--- config.mk ---
export PLATFORM = ihp-sg13g2
export DESIGN_NAME = rr_bus_arbiter4
export DESIGN_NICKNAME = d
export VERILOG_FILES = /design/src/rtl/rr_bus_arbiter4_pkg.sv /design/src/rtl/mux16_4to1.sv /design/src/rtl/rr_bus_arbiter4.sv
export SDC_FILE = /design/constraint.sdc
export NUM_CORES = 1
export LEC_CHECK = 0
export ABC_AREA = 1
export BUFFER_PORTS_ARGS = -buffer_cell sg13g2_buf_4
export CORE_AREA = 35 35 101 136
export CTS_CLUSTER_DIAMETER = 50
export DETAILED_ROUTE_END_ITERATION = 12
export DIE_AREA = 0 0 136 171
export PLACE_DENSITY = 0.84
export SLEW_MARGIN = 20
export SYNTH_ARGS = -nofsm -noshare
export SYNTH_HDL_FRONTEND = slang
export SYNTH_SLANG_ARGS = --single-unit
--- constraint.sdc ---
create_clock -name clk -period 2.7 [get_ports clk]
set_input_delay 0.54 -clock clk [delete_from_list [all_inputs] [get_ports clk]]
set_output_delay 0.54 -clock clk [all_outputs]
set_load 0.05 [all_outputs]
--- src/rtl/rr_bus_arbiter4_pkg.sv ---
// Shared definitions for the 4-source round-robin bus arbiter.
//   state_t      : arbiter FSM encoding (IDLE / BUSY)
//   SRC_A..SRC_D : source index constants, matching the sel encoding
//   DATA_W_DEF   : default width of each source bus
//   rr_pick()    : round-robin search returning {found, index}
package rr_bus_arbiter4_pkg;

    typedef enum logic {
        IDLE = 1'b0,
        BUSY = 1'b1
    } state_t;

    localparam logic [1:0] SRC_A = 2'd0;
    localparam logic [1:0] SRC_B = 2'd1;
    localparam logic [1:0] SRC_C = 2'd2;
    localparam logic [1:0] SRC_D = 2'd3;

    localparam int DATA_W_DEF = 16;

    // First set bit of mask, searching upward from start and wrapping mod 4.
    // The loop runs from the farthest offset down so the nearest hit is the
    // last one written and therefore wins.
    function automatic logic [2:0] rr_pick(input logic [3:0] mask,
                                           input logic [1:0] start);
        logic [2:0] result;
        logic [1:0] idx;
        result = 3'b000;
        for (int k = 3; k >= 0; k--) begin
            idx = start + 2'(k);
            if (mask[idx]) begin
                result = {1'b1, idx};
            end
        end
        return result;
    endfunction

endpackage

--- src/rtl/mux16_4to1.sv ---
// 4:1 data select for the shared bus. Purely combinational.
//   sel          : in  2       source index (0 = sig_a .. 3 = sig_d)
//   sig_a..sig_d : in  DATA_W  source buses
//   bus_out      : out DATA_W  selected source
module mux16_4to1
    import rr_bus_arbiter4_pkg::*;
#(
    parameter int DATA_W = DATA_W_DEF
) (
    input  logic [1:0]        sel,
    input  logic [DATA_W-1:0] sig_a,
    input  logic [DATA_W-1:0] sig_b,
    input  logic [DATA_W-1:0] sig_c,
    input  logic [DATA_W-1:0] sig_d,
    output logic [DATA_W-1:0] bus_out
);

    always_comb begin
        bus_out = sig_a;
        case (sel)
            SRC_A: bus_out = sig_a;
            SRC_B: bus_out = sig_b;
            SRC_C: bus_out = sig_c;
            SRC_D: bus_out = sig_d;
            default: bus_out = sig_a;
        endcase
    end

endmodule

--- src/rtl/rr_bus_arbiter4.sv ---
// Round-robin arbiter for a shared 4:1 bus with req/grant/done handshake and
// a hold limit that stops one owner from starving the others.
//   clk, rst     : in  clock, synchronous active-high reset
//   req          : in  4       request per source
//   done         : in  4       release strobe; only the owner's bit counts
//   sig_a..sig_d : in  DATA_W  source data
//   grant        : out 4       registered one-hot grant, zero when idle
//   sel          : out 2       encoded owner index (holds its value when idle)
//   bus_out      : out DATA_W  source selected by sel (combinational)
//   bus_valid    : out 1       grant is non-zero
//   hold_cnt     : out CNT_W   cycles held by current owner minus 1
module rr_bus_arbiter4
    import rr_bus_arbiter4_pkg::*;
#(
    parameter int DATA_W   = DATA_W_DEF,
    parameter int MAX_HOLD = 8,
    parameter int CNT_W    = 8
) (
    input  logic              clk,
    input  logic              rst,
    input  logic [3:0]        req,
    input  logic [3:0]        done,
    input  logic [DATA_W-1:0] sig_a,
    input  logic [DATA_W-1:0] sig_b,
    input  logic [DATA_W-1:0] sig_c,
    input  logic [DATA_W-1:0] sig_d,
    output logic [3:0]        grant,
    output logic [1:0]        sel,
    output logic [DATA_W-1:0] bus_out,
    output logic              bus_valid,
    output logic [CNT_W-1:0]  hold_cnt
);

    state_t           state_reg, state_next;
    logic [3:0]       grant_reg, grant_next;
    logic [1:0]       sel_reg, sel_next;
    logic [1:0]       ptr_reg, ptr_next;
    logic [CNT_W-1:0] hold_reg, hold_next;

    logic [3:0] owner_mask;
    logic [3:0] others;
    logic       own_req;
    logic       own_done;
    logic       hold_expired;
    logic       release_now;
    logic [2:0] pick_idle;
    logic [2:0] pick_hand;

    // Mask of the current owner, decoded from sel (valid only while BUSY).
    for (genvar gi = 0; gi < 4; gi++) begin : g_owner
        assign owner_mask[gi] = (sel_reg == 2'(gi));
    end

    assign others       = req & ~owner_mask;
    assign own_req      = |(req & owner_mask);
    assign own_done     = |(done & owner_mask);
    assign hold_expired = (hold_reg == CNT_W'(MAX_HOLD - 1));
    // done, dropped request and hold expiry may coincide; any of them is one release.
    assign release_now  = own_done | ~own_req | (hold_expired & (|others));

    assign pick_idle = rr_pick(req, ptr_reg);
    // After a release the pointer moves to owner+1, so the handover search
    // starts there; the owner is excluded and would come last anyway.
    assign pick_hand = rr_pick(others, sel_reg + 2'd1);

    always_comb begin
        state_next = state_reg;
        grant_next = grant_reg;
        sel_next   = sel_reg;
        ptr_next   = ptr_reg;
        hold_next  = hold_reg;
        case (state_reg)
            IDLE: begin
                if (pick_idle[2]) begin
                    state_next = BUSY;
                    sel_next   = pick_idle[1:0];
                    grant_next = 4'b0001 << pick_idle[1:0];
                    hold_next  = '0;
                end
            end
            BUSY: begin
                if (release_now) begin
                    ptr_next = sel_reg + 2'd1;
                    if (pick_hand[2]) begin
                        sel_next   = pick_hand[1:0];
                        grant_next = 4'b0001 << pick_hand[1:0];
                        hold_next  = '0;
                    end else if (own_req) begin
                        // Sole requester re-granted: grant and sel unchanged.
                        hold_next = '0;
                    end else begin
                        state_next = IDLE;
                        grant_next = 4'b0000;
                        hold_next  = '0;
                    end
                end else if (hold_reg != CNT_W'(MAX_HOLD)) begin
                    hold_next = hold_reg + 1'b1;
                end
            end
            default: begin
                state_next = IDLE;
                grant_next = 4'b0000;
            end
        endcase
    end

    always_ff @(posedge clk) begin
        if (rst) begin
            state_reg <= IDLE;
            grant_reg <= 4'b0000;
            sel_reg   <= SRC_A;
            ptr_reg   <= 2'd0;
            hold_reg  <= '0;
        end else begin
            state_reg <= state_next;
            grant_reg <= grant_next;
            sel_reg   <= sel_next;
            ptr_reg   <= ptr_next;
            hold_reg  <= hold_next;
        end
    end

    mux16_4to1 #(.DATA_W(DATA_W)) u_mux (
        .sel     (sel_reg),
        .sig_a   (sig_a),
        .sig_b   (sig_b),
        .sig_c   (sig_c),
        .sig_d   (sig_d),
        .bus_out (bus_out)
    );

    assign grant     = grant_reg;
    assign sel       = sel_reg;
    assign bus_valid = |grant_reg;
    assign hold_cnt  = hold_reg;

endmodule

== Yosys cells after proc, flatten, opt, wreduce, memory -nomap -nowiden ==
Cells that the tools add are included.

* Word-level logic and storage cells: 94
* Bits in registers: 17
* Input bits: 74
* Output and inout bits: 31

* Reduce and logical (&&, ||, !) cells: 9
* Bitwise operators: 9
* $lt $le $gt $ge: 8
* Muxes and demuxes: 43
* Shift operators: 2
* Add/subtract/negate cells: 8
* Equal/unequal tests: 10

{| class="wikitable"
|+ Operator list
! operator !! count
|-
| one-hot mux 16 bit (4 select lines) || 1
|-
| < comparator 2 x 3 -> 1 bit (second input constant) || 8
|-
| two-way mux 3 bit || 8
|-
| two-way mux 8 bit || 3
|-
| binary-select mux 1 bit (select 2 bit) || 8
|-
| two-way mux 4 bit || 4
|-
| one-hot mux 8 bit (2 select lines) || 1
|-
| OR reduction 4 bit || 4
|-
| bitwise AND 4 bit || 3
|-
| two-way mux 1 bit || 12
|-
| adder 2 bit (second input constant) || 4
|-
| adder 8 x 1 -> 8 bit (second input constant) || 1
|-
| equality test 8 x 3 -> 1 bit (second input constant) || 1
|-
| != test 8 x 4 -> 1 bit (second input constant) || 1
|-
| one-hot mux 4 bit (2 select lines) || 1
|-
| left shift 1 x 2 -> 4 bit (first input constant) || 2
|-
| adder 2 x 1 -> 2 bit (second input constant) || 3
|-
| two-way mux 2 bit || 3
|-
| AND reduction 3 bit || 2
|-
| equality test 2 bit (second input constant) || 2
|-
| != test 2 x 1 -> 1 bit (second input constant) || 2
|-
| inverter 4 bit || 1
|-
| one-hot mux 2 bit (2 select lines) || 1
|-
| AND reduction 2 bit || 2
|-
| 9 further kinds || 11
|}

== Logic depth before layout (Yosys ltp) ==
Gate-level depths: netlist (run 1).

* Depth after elaboration: 13
* Depth in mapped cells: 14

== Modules after synthesis ==
From an unflattened synthesis (run 1), not the netlist that was laid out.

* Cell total of the unflattened synthesis: 373
* Area, all modules: 4184.0 um^2

{| class="wikitable"
|+ Modules (own cells, without submodules)
! module !! seq. area each (um^2) !! area an instance (um^2) !! times used !! cells an instance
|-
| rr_bus_arbiter4 || 832.8 || 2752.4 || 1 || 233
|-
| mux16_4to1 || 0.0 || 1431.6 || 1 || 140
|}

== Worst setup path after synthesis (run 1) ==
Ideal clock, no wire load.

* Kind: reg2out
* Start: reg sel_reg[0], in the netlist sel[0]
* End: out bus_out[1]
* Arrival: 1.113 ns
* Buffers on the path: 2
* Slack: 1.047 ns
* Data required time: 2.160 ns
* Cell stages (with the launch flop): 7
* Path through: dfrbpq_1 > buf_8 > nand2_1 > inv_1 > buf_1 > a22oi_1 > nand2_1

* Word-level cells in the longest chain between the ends: 2

{| class="wikitable"
|+ Ends and longest elaborated chain
! item !! RTL line !! RTL
|-
| start: declaration || rr_bus_arbiter4.sv:36 || <nowiki>logic [1:0] sel_reg, sel_next;</nowiki>
|-
| start signal: assignment || rr_bus_arbiter4.sv:117 || <nowiki>sel_reg <= sel_next;</nowiki>
|-
| equality test 2 bit (tied with other cells) || mux16_4to1.sv:20 || <nowiki>case (sel)</nowiki>
|-
| one-hot mux 16 bit (4 select lines) * || mux16_4to1.sv:20 ||
|-
| end: declaration || rr_bus_arbiter4.sv:29 || <nowiki>output logic [DATA_W-1:0] bus_out,</nowiki>
|}

Every way passes the cells marked *; elsewhere a longest branch is shown, timed or not.

== Final worst setup path (run 1) ==
Same ends and word-level chain as after synthesis.

==> metrics.md, run 1 <==
| Metric | Value |
|---|---|
| Top Ports | 105 |
| Tap cells | 0 |
| Max Cap Viol | 0 |
| Combinational family with the most area after synthesis | simple AND/OR/NAND/NOR gates |
| Setup TNS | 0 ns |
| Slew Viols, Final | 0 |
| Die ar. | 23300 µm² |
| First-pass GRT wire length | 16.1 mm |
| Crit share post-route | 67.7% |
| Startpoint Class | flip-flop |
| Clock share of power | 7.3% |
| Total routed wirelength | 11.2 mm |
| Hold path depth | 2 |
| Switch Pwr | 0.913 mW |
| Via count | 2302 |
| Core area | 6210 µm² |
| All-Layer GR Usage | 6.46% |
| Top-area cell type share of the netlist area | 26.7% |
| RR Endpoint | hold_cnt[5]$_SDFFE_PP0P_ |
| Mapped Area | 3120 µm² |
| CP max stage cell | dfrbpq_1 |
| Final setup vio count | 0 |
| Initial core utilization | 50.2% |
| #FFs+latches synth | 17 |
| Crit path max-delay family | buffers and inverters |
| First DRT Iteration DRCs | 183 |
| Chip width | 136 µm |
| 1st-pass router iterations | 4 |
| Top cells by area, synth | dfrbpq_1, nand2_1, a22oi_1 |
| Finished Cell Area | 4830 µm² |
| Hold Path Class | reg2reg |
| DRC violation count after routing | 0 |
| Sequential share of power | 23.5% |
| Post-synthesis mux area share | 0% |
| Root Buffer | buf_4 |
| Clock sinks | 17 |
| Final setup skew | 0.00369 ns |
| Final nets | 494 |
| Avg Cell Area, Syn | 10.9 µm² |
| Setup crit end kind | primary output |
| R2R depth | 13 |
| Vias in the first global route | 2143 |
| Switching Share | 49.5% |
| Antenna diodes | 0 |
| H-Tree Depth | 2 |
| Maximum vdd ir drop | 2.70 mV |
| Post-synthesis sequential area ratio | 26.7% |
| CTS tree | done |
| CP arrival | 1.29 ns |
| Hold Violations, Final | 0 |
| Worst Max-Slew Pin Slew | 0.304 ns |
| Final HPWL DP | 10.2 mm |
| Combinational share of power | 69.1% |
| Largest net degree at the start of global routing | 9 |
| Area after DPL | 4740 µm² |
| WL/cell | 26.6 µm |
| Initial antenna violation count | 0 |
| Antenna-violating nets left | 0 |
| Clk buf depth | 2 |
| Most frequent cells after synthesis | nand2_1, nor2_1, a22oi_1, inv_1, nand3_1 |
| Reg2reg start | sel[0]$_SDFFE_PP0P_ |
| Xor and xnor area share after synthesis | 3.72% |
| Reg2reg setup slack | 0.89 ns |
| RSZ-0062 raised after global routing | false |
| Worst-Skew Late Latency | 0.18 ns |
| Slowest stage delay, CP | 0.23 ns |
| Most frequent cell after synthesis | nand2_1 |
| Hold Path Origin | hold_cnt[2]$_SDFFE_PP0P_ |
| Pwr per Cell Area | 382 nW/µm² |
| YS warnings | 1 |
| Slew HR | 87.9% |
| RePlAce Congestion | 0.646 |
| Row cnt | 25 |
| Num CTS Buffers | 5 |
| Number of flip-flops in the largest register | 8 |
| Most frequent CP cell | buf_1 |
| Cell chain of the critical path | buf_1 > inv_2 > nor2_2 > buf_1 > a22oi_1 > nand2_1 > buf_4 |
| Max-fanout violation count | 0 |
| Postcts setup bufs | 0 |
| Area grow syn2layout | 54.7% |
| Simple-Gate Fraction of Synth Area | 44.3% |
| Leakage | 115 nW |
| CP required | 2.16 ns |
| Post-synth top area cell | dfrbpq_1 |
| CP Depth | 7 |
| # hold bufs at CTS | 0 |
| Internal Dissipation | 0.931 mW |
| Hold EP | hold_cnt[2]$_SDFFE_PP0P_ |
| Outcome | finished clean |
| WP buf/inv | 4 |
| WS Path Type | reg2out |
| Syn Inst Count | 287 |
| Crit path max fanout | 8 |
| Min Tclk post-route | 1.83 ns |
| IO buf count | 104 |
| Main synth FF type | dfrbpq_1 |
| Share of cells above drive strength 1 | 28.7% |
| Complex-gate fraction of the synthesized area | 16.7% |
| # resized after CTS | 0 |
| Die Y | 171 µm |
| Clk pin slew, worst setup/hold paths | 0.04 ns |
| FMAX | 0.547 GHz |
| Synth cell types | 23 |
| Vias per cell | 5.47 |
| Gr ovfl total | 0 |
## logic make-up after synthesis
group	count (synthesis)
buffers and inverters	34
other	1
flip-flops	17
AND/OR/NAND/NOR	176
AO/OA/AOI/OAI	51
XOR/XNOR	8
## worst min-delay path, delay by kind of cell (launching register included)
| family | cells | cell delay (ns) |
|---|---|---|
| flops | 1 | 0.21 |
| simple gates | 1 | 0.06 |
| compound gates | 1 | 0.05 |
## cells in the final DEF, fill, tap and decap left out
cell type,Yosys,final
nand2_2,3,3
nor2_2,4,4
a22oi_1,32,32
nor3_1,5,5
nor2_1,41,41
tiehi,1,17
inv_1,21,24
nand2_1,93,93
xor2_1,3,3
nand4_1,1,1
nor2b_1,4,4
o21ai_1,6,6
xnor2_1,5,5
nor2b_2,2,2
nand3_1,19,19
a21oi_1,13,13
inv_2,3,3
nand3b_1,2,2
buf_4,0,109
nand2b_1,2,2
buf_1,5,16
dfrbpq_1,17,17
## layer usage
metal | track usage (%) | part of all wire, % | routed length [µm]
Metal2 | 15.7 | 48 | 5360
Metal4 | 0 | 3.3 | 371
Metal5 | 0 | 0 | 0
Metal3 | 10.6 | 49 | 5480
## area by class of cell
class | count | area (µm²)
clock buffer | 5 | 72.6
clock inverter | 3 | 16.3
multi-input combinational | 235 | 2020
sequential | 17 | 833
fill | 339 | 1390
tie | 17 | 123
inverter | 24 | 136
timing repair buffer | 120 | 1630
## through the flow
step,worst slack [ns],power [mW],std cells,utilization (%),hold slack [ns]
6_report,0.873,1.84,421,77.7,0.347
3_3_place_gp,0.969,1.70,413,76.2,0.335
5_1_grt,0.701,1.98,421,77.7,0.362
2_1_floorplan,1.05,1.28,303,-,0.330
4_1_cts,0.863,1.85,421,77.7,0.342
3_5_place_dp,0.911,1.71,413,76.2,0.331
## worst max-delay path by stage
| stage | from | endpoint | slack, ns |
|---|---|---|---|
| 4_1_cts | sel[0]$_SDFFE_PP0P_ | bus_out[1] | 0.86 |
| 2_1_floorplan | sel[0]$_SDFFE_PP0P_ | bus_out[1] | 1.05 |
| 5_1_grt | sel[0]$_SDFFE_PP0P_ | hold_cnt[5]$_SDFFE_PP0P_ | 0.70 |
| 3_5_place_dp | sel[0]$_SDFFE_PP0P_ | hold_cnt[5]$_SDFFE_PP0P_ | 0.91 |
| 3_3_place_gp | sel[0]$_SDFFE_PP0P_ | hold_cnt[5]$_SDFFE_PP0P_ | 0.97 |
| 6_report | sel[0]$_SDFFE_PP0P_ | bus_out[1] | 0.87 |
## power by group through the flow
stage / Clock, mW / Combinational [mW] / Sequential, mW
floorplan: 0 / 0.791 / 0.489
global placement: 0 / 1.26 / 0.437
detailed placement: 0 / 1.28 / 0.438
CTS: 0.140 / 1.28 / 0.434
global route: 0.153 / 1.39 / 0.439
finish: 0.135 / 1.28 / 0.434
No activity file was read; power rests on OpenSTA's default activity.
==> inputs of run 2 (changes only) <==
- ABC_AREA: 1 -> 0
- CORE_AREA: 35 35 101 136 -> 35 35 101 137
- DIE_AREA: 0 0 136 171 -> 0 0 136 172
- PLACE_DENSITY: 0.84 -> 0.81
- clock period: 2.7 -> 1.7 ns (I/O delays scaled with it)
==> run 2 against run 1 <==
Cell count shrank 24%. Sequential power grew 37%. First-iteration DRC count shrank 30%. Sequential cell count is the same. Worst hold slack lost 0.022 ns. Register-to-register slack lost 0.64 ns. Count of clock-buffer cells in the layout is the same. Synthesized cell count shrank 36%.
==> metrics.md, run 2 <==
| Metric | Value |
|---|---|
| CP arrival | 1.23 ns (-0.06 ns) |
| Row cnt | 26 (+4.0%) |
| Vias per cell | 5.56 (+1.6%) |
| DRC violation count after routing | 0 (unchanged) |
| Final setup skew | 0.00371 ns (+0.0000123 ns) |
| Maximum vdd ir drop | 2.51 mV (-7.0%) |
| Slew HR | 83.7% (-4.1 points) |
| YS warnings | 1 (unchanged) |
| Top cells by area, synth | dfrbpq_1, mux4_1, a21oi_1 |
| Antenna-violating nets left | 0 (unchanged) |
| Final setup vio count | 0 (unchanged) |
| Leakage | 146 nW (+27%) |
| H-Tree Depth | 2 (unchanged) |
| FMAX | 0.637 GHz |
| WS Path Type | reg2out |
| Tap cells | 0 (unchanged) |
| Slowest stage delay, CP | 0.31 ns (+0.08 ns) |
| Slew Viols, Final | 0 (unchanged) |
| CP required | 1.36 ns (-0.80 ns) |
| Layout Cells excl Fill | 319 (-24%) |
| CTS tree | done |
| RePlAce Congestion | 0.643 (-0.51%) |
| Hold Violations, Final | 0 (unchanged) |
| # resized after CTS | 0 (unchanged) |
| Setup crit end kind | primary output |
| Postcts setup bufs | 0 (unchanged) |
| Startpoint Class | flip-flop |
| WP buf/inv | 2 (-2) |
| Syn Inst Count | 185 (-36%) |
| Final nets | 392 (-21%) |
| Via count | 1773 (-23%) |
| CP max stage cell | dfrbpq_1 |
| Root Buffer | buf_4 |
| Top-area cell type share of the netlist area | 27.5% (+0.82 points) |
| Cell chain of the critical path | buf_1 > mux4_1 > buf_4 |
| Share of cells above drive strength 1 | 37.3% (+8.6 points) |
| Hold Path Class | reg2reg |
| Core area | 6460 µm² (+4.0%) |
| Total routed wirelength | 10.4 mm (-7.7%) |
| Clk buf depth | 2 (unchanged) |
| Initial core utilization | 46.8% (-3.4 points) |
| Dpl cells | 311 (-25%) |
| Die ar. | 23400 µm² (+0.58%) |
| Num CTS Buffers | 5 (unchanged) |
| Mapped Area | 3030 µm² (-3.0%) |
| Crit share post-route | 92.4% |
| Clock sinks | 17 (unchanged) |
| All-Layer GR Usage | 6.01% (-0.45 points) |
| Number of flip-flops in the largest register | 8 (unchanged) |
| Crit path max fanout | 8 (unchanged) |
| Most frequent cells after synthesis | mux4_1, dfrbpq_1, nor2_1, a21oi_1, o21ai_1 |
| Die Y | 172 µm (+0.58%) |
| Chip width | 136 µm (unchanged) |
| Setup TNS | 0 ns (unchanged) |
| Post-synthesis sequential area ratio | 27.5% (+0.82 points) |
| Synth cell types | 32 (+39%) |
| Sequential share of power | 40.6% (+17 points) |
| Combinational share of power | 45.2% (-24 points) |
| Vias in the first global route | 1771 (-17%) |
| First-pass GRT wire length | 14.6 mm (-9.5%) |
| Most common cell after layout, fill and taps aside | buf_4 |
| Initial antenna violation count | 0 (unchanged) |
| Internal Dissipation | 1.02 mW (+9.3%) |
| Clk pin slew, worst setup/hold paths | 0.04 ns (about the same) |
| Commonest cells after routing, fill and taps aside | buf_4, mux4_1, nor2_1, dfrbpq_1, tiehi |
| Min Tclk post-route | 1.57 ns |
| Switching Share | 30.4% (-19 points) |
| Area grow syn2layout | 57.0% |
| First DRT Iteration DRCs | 129 (-30%) |
| Outcome | finished clean |
| Most frequent cell after synthesis | mux4_1 |
| Final HPWL DP | 9.32 mm (-8.3%) |
| Post-synth top area cell | dfrbpq_1 |
| Max Cap Viol | 0 (unchanged) |
| Clock share of power | 14.2% (+6.9 points) |
| # hold bufs at CTS | 0 (unchanged) |
| Fillers | 307 (-9.4%) |
| RSZ-0062 raised after global routing | false |
| Pwr per Cell Area | 308 nW/µm² (-19%) |
| Top Ports | 105 (unchanged) |
| Main synth FF type | dfrbpq_1 |
| Antenna diodes | 0 (unchanged) |
| Gr ovfl total | 0 (unchanged) |
| #FFs+latches synth | 17 (unchanged) |
| WL/cell | 32.5 µm (+22%) |
| Avg Cell Area, Syn | 16.4 µm² (+50%) |
| IO buf count | 104 (unchanged) |
| Worst-Skew Late Latency | 0.18 ns (about the same) |
| Crit path max-delay family | buffers and inverters |
| Worst Max-Slew Pin Slew | 0.408 ns (+0.104 ns) |
| 1st-pass router iterations | 4 (unchanged) |
| Largest net degree at the start of global routing | 9 (unchanged) |
| Switch Pwr | 0.444 mW (-51%) |
| Max-fanout violation count | 0 (unchanged) |
run 2: cell types whose count changed in the layout (fill, tap and decap cells not counted), moves of 8 or more:
cell / before / now
mux2_1: 0 / 8
mux4_1: 0 / 18
inv_1: 24 / 13
nand2_1: 93 / 10
a22oi_1: 32 / 6
nand3_1: 19 / 3
nor2_1: 41 / 17
run 2: through the flow:
step	util, %	setup slack, ns	cell area, µm²	power, mW	hold WS [ns]
final	73.5	0.129	4750	1.46	0.326
after global routing	73.5	0.0549	4750	1.53	0.351
after CTS	73.4	0.0572	4750	1.48	0.328
after detailed placement	72.1	0.211	4660	1.26	0.317
after global placement	72.1	0.232	4660	1.26	0.309
after floorplan	-	0.0492	3150	1.01	0.318
run 2: logic make-up (layout without fill, tap and decap cells):
kind of cell              count (synthesis)  after routing  share of synthesized area, %
and+or+nand+nor                          81             81                          26.0
AOI/OAI and AO/OA                        38             38                          12.4
muxes                                    26             26                          27.5
buffers and inverters                    21            139                          5.94
DFF                                      17             17                          27.5
other                                     1             17                         0.240
xor gates and xnor gates                  1              1                         0.480
run 2: final cells by class:
| type | count | area, µm² | share of cell area [%] |
|---|---|---|---|
| Clock buffer | 5 | 72.6 | 1.53 |
| Inverter | 10 | 54.4 | 1.15 |
| Clock inverter | 3 | 16.3 | 0.344 |
| Multi-Input combinational cell | 146 | 2010 | 42.2 |
| Tie cell | 17 | 123 | 2.60 |
| Sequential cell | 17 | 833 | 17.5 |
| Timing Repair Buffer | 121 | 1650 | 34.6 |
run 2: final timing paths:
path	start	end	slack, ns	depth (start not counted)
setup / recovery	sel[1]$_SDFFE_PP0P_	bus_out[9]	0.13	3
hold reg to reg	hold_cnt[7]$_SDFFE_PP0P_	hold_cnt[7]$_SDFFE_PP0P_	0.33	2
hold / removal	hold_cnt[7]$_SDFFE_PP0P_	hold_cnt[7]$_SDFFE_PP0P_	0.33	2
setup reg to reg	sel[1]$_SDFFE_PP0P_	grant[2]$_SDFFE_PP0P_	0.25	7
run 2: power groups by stage:
| stage | sequential, mW | clock [mW] | combinational, mW |
|---|---|---|---|
| after floorplan | 0.616 | 0 | 0.398 |
| after global placement | 0.599 | 0 | 0.658 |
| after detailed placement | 0.600 | 0 | 0.665 |
| after CTS | 0.594 | 0.215 | 0.666 |
| after global routing | 0.597 | 0.234 | 0.698 |
| final | 0.594 | 0.208 | 0.660 |
run 2: per-layer routing:
metal	vias to the layer above	track usage (%)	wire length [µm]
Metal4	0	0	292
Metal5	-	0	0
Metal1	977	-	-
Metal3	48	11.8	5900
Metal2	748	12.2	4160
run 2: worst min-delay path, stage by stage, from the launching register on:
cell	delay, ns
dfrbpq_1	0.19
inv_1	0.05
o21ai_1	0.06
==> inputs of run 3 (changes only) <==
- CORE_AREA: 35 35 101 137 -> 35 35 103 139
- DIE_AREA: 0 0 136 172 -> 0 0 138 174
- PLACE_DENSITY: 0.81 -> 0.8
- SETUP_SLACK_MARGIN: default -> 0.15
- SYNTH_HIERARCHICAL: default -> 1
==> run 3 against run 2 <==
Via count grew 3.7%. Register-to-register slack lost 0.02 ns. Routed wire length grew 4.8%. Clock skew is essentially flat. Critical path depth grew 5. Count of clock-buffer cells in the layout is the same. Combinational power grew 8.8%. Non-clock buffer count grew 11. Synthesized cell count grew 0.54%. Worst hold slack lost 0.024 ns. Global-route usage shrank 0.077 points. Core utilization grew 0.59 points. Critical endpoint is now hold_cnt[7]$_SDFFE_PP0P_. Highest routed layer unchanged.
==> metrics.md, run 3 <==
| Metric | Value |
|---|---|
| Post-synthesis sequential area ratio | 26.1% (-1.5 points) |
| Final HPWL DP | 9.66 mm (+3.6%) |
| Setup crit end kind | flip-flop |
| Crit path max-delay family | simple AND/OR/NAND/NOR gates |
| Number of flip-flops in the largest register | 8 (unchanged) |
| First-pass GRT wire length | 15.3 mm (+5.2%) |
| Row cnt | 26 (unchanged) |
| First DRT Iteration DRCs | 120 (-7.0%) |
| Most frequent cell after synthesis | mux4_1 |
| Complex-gate fraction of the synthesized area | 11.2% (-1.2 points) |
| CP arrival | 1.51 ns (+0.28 ns) |
| DRC violation count after routing | 0 (unchanged) |
| Most frequent cells after synthesis | mux4_1, dfrbpq_1, nor2_1, a21oi_1, nor3_1 |
| Largest net degree at the start of global routing | 9 (unchanged) |
| Commonest cells after routing, fill and taps aside | buf_4, mux4_1, buf_1 |
| Clock sinks | 17 (unchanged) |
| CP required | 1.74 ns (+0.38 ns) |
| Top Ports | 105 (unchanged) |
| Crit share post-route | 86.7% (-5.7 points) |
| RSZ-0062 raised after global routing | false |
| Synth cell types | 37 (+16%) |
| Max-fanout violation count | 0 (unchanged) |
| H-Tree Depth | 2 (unchanged) |
| Antenna diodes | 0 (unchanged) |
| 1st-pass router iterations | 4 (unchanged) |
| Hold Path Class | in2reg |
| Clk pin slew, worst setup/hold paths | 0.04 ns (about the same) |
| Final nets | 400 (+2.0%) |
| Worst-Skew Late Latency | 0.19 ns (about the same) |
| Xor and xnor area share after synthesis | 0.454% (-0.026 points) |
| Startpoint Class | flip-flop |
| FMAX | 0.679 GHz (+6.6%) |
| Simple-Gate Fraction of Synth Area | 26.8% (+0.88 points) |
| Clk buf depth | 2 (unchanged) |
| Area grow syn2layout | 54.2% |
| Total routed wirelength | 10.9 mm (+4.8%) |
| Root Buffer | buf_4 |
| Top cells by area, synth | dfrbpq_1, mux4_1, buf_16 |
| IO buf count | 104 (unchanged) |
| Slew HR | 90.1% (+6.3 points) |
| Chip width | 138 µm (+1.5%) |
| WS Path Type | reg2reg |
| Antenna-violating nets left | 0 (unchanged) |
| Initial core utilization | 48.1% (+1.2 points) |
| Crit path max fanout | 7 (-1) |
| Max Cap Viol | 0 (unchanged) |
| Syn Inst Count | 186 (+0.54%) |
| Most common cell after layout, fill and taps aside | buf_4 |
| Initial antenna violation count | 0 (unchanged) |
| #FFs+latches synth | 17 (unchanged) |
| Worst Max-Slew Pin Slew | 0.249 ns (-0.159 ns) |
| Metal3 wire length | 5.27 mm (-11%) |
| Post-synthesis mux area share | 24.4% (-3.1 points) |
| YS warnings | 4 (+3) |
| Setup TNS | 0 ns (unchanged) |
| Avg Cell Area, Syn | 17.2 µm² (+5.1%) |
| Die Y | 174 µm (+1.2%) |
| Hold Violations, Final | 0 (unchanged) |
| Combinational family with the most area after synthesis | simple AND/OR/NAND/NOR gates |
| Main synth FF type | dfrbpq_1 |
| Slowest stage delay, CP | 0.19 ns (-0.12 ns) |
| RePlAce Congestion | 0.632 (-1.6%) |
| Tap cells | 0 (unchanged) |
| WL/cell | 33.2 µm (+2.2%) |
| Leakage | 148 nW (+1.1%) |
| Minimum setup slack after placement | 0.00140 ns (-0.210 ns) |
| Slew Viols, Final | 0 (unchanged) |
| Share of cells above drive strength 1 | 40.7% (+3.4 points) |
| Die ar. | 24000 µm² (+2.7%) |
| Final setup skew | 0.00369 ns (-0.0000144 ns) |
| All-Layer GR Usage | 5.93% (-0.077 points) |
| Pwr per Cell Area | 307 nW/µm² (-0.22%) |
| Maximum vdd ir drop | 2.04 mV (-19%) |
| Vias in the first global route | 1881 (+6.2%) |
| Routed length on Metal4 | 130 µm (-55%) |
| WP buf/inv | 2 (unchanged) |
| Min Tclk post-route | 1.47 ns (-0.0973 ns) |
| DRT Metal2 WL | 5.46 mm (+31%) |
| CTS tree | done |
| Outcome | finished clean |
| Top-area cell type share of the netlist area | 26.1% (-1.5 points) |
| Num CTS Buffers | 5 (unchanged) |
| Final WS setup | 0.226 ns (+0.0973 ns) |
| Via count | 1838 (+3.7%) |
| Final setup vio count | 0 (unchanged) |
| Core area | 6650 µm² (+2.9%) |
| Mapped Area | 3200 µm² (+5.6%) |
| Gr ovfl total | 0 (unchanged) |
| Vias per cell | 5.62 (+1.1%) |
| CP max stage cell | dfrbpq_2 |
| Cell chain of the critical path | buf_2 > mux2_1 > nor4_2 > nor3_2 > buf_1 > nor2_1 > nand3_1 > a221oi_1 |
| Post-synth top area cell | dfrbpq_1 |
[run 3: path summary, 6_finish.rpt]
check | startpoint | endpoint | slack, ns | cells past startpoint
max | sel[0]$_SDFFE_PP0P_ | hold_cnt[7]$_SDFFE_PP0P_ | 0.23 | 8
min | rst | grant[2]$_SDFFE_PP0P_ | 0.30 | 2
max reg2reg | sel[0]$_SDFFE_PP0P_ | hold_cnt[7]$_SDFFE_PP0P_ | 0.23 | 8
min reg2reg | grant[2]$_SDFFE_PP0P_ | grant[2]$_SDFFE_PP0P_ | 0.33 | 2
[run 3: through the flow]
stage | area [µm²] | hold WS (ns) | utilization (%) | cells | total power [mW]
2_1_floorplan | 3310 | 0.313 | - | 202 | 1.06
3_3_place_gp | 4790 | 0.317 | 72.0 | 316 | 1.30
3_5_place_dp | 4800 | 0.325 | 72.1 | 317 | 1.31
4_1_cts | 4910 | 0.296 | 73.9 | 326 | 1.52
5_1_grt | 4930 | 0.292 | 74.1 | 327 | 1.58
6_report | 4930 | 0.302 | 74.1 | 327 | 1.51
[run 3: kinds of logic after synthesis]
family	after synthesis
buffers and inverters	24
AND/OR/NAND/NOR	86
multiplexers	23
AO/OA/AOI/OAI	34
XOR/XNOR	1
flip-flops	17
other	1
[run 3: timing repair]
action	CTS	global route
hold buffers	0	0
setup buffers	1	1
setup endpoints to repair	15	2
resized for setup	6	1
pin swaps	0	1
[run 3: where the power goes]
group          internal (mW)  switching, mW
combinational          0.370          0.348
sequential             0.573         0.0163
clock                  0.113         0.0924
total                   1.06          0.456
[run 3: routing by layer]
| metal | part of all wire, % | GRT usage, % |
|---|---|---|
| Metal3 | 49 | 10.2 |
| Metal5 | 0 | 0 |
| Metal4 | 1.2 | 0 |
| Metal2 | 50 | 13.9 |
[run 3: worst register-to-register path: stages, from the launching register on]
cell	delay [ns]
dfrbpq_2	0.19
buf_2	0.13
mux2_1	0.19
nor4_2	0.19
nor3_2	0.12
buf_1	0.11
nor2_1	0.11
nand3_1	0.11
a221oi_1	0.18
[run 3: final cells by class]
cell class | instances | area, µm²
Timing Repair Buffer | 132 | 1810
Tie cell | 17 | 123
Multi-Input combinational cell | 144 | 2010
Inverter | 9 | 61.7
Fill cell | 324 | 1720
Clock inverter | 3 | 16.3
Sequential cell | 17 | 835
Clock buffer | 5 | 72.6
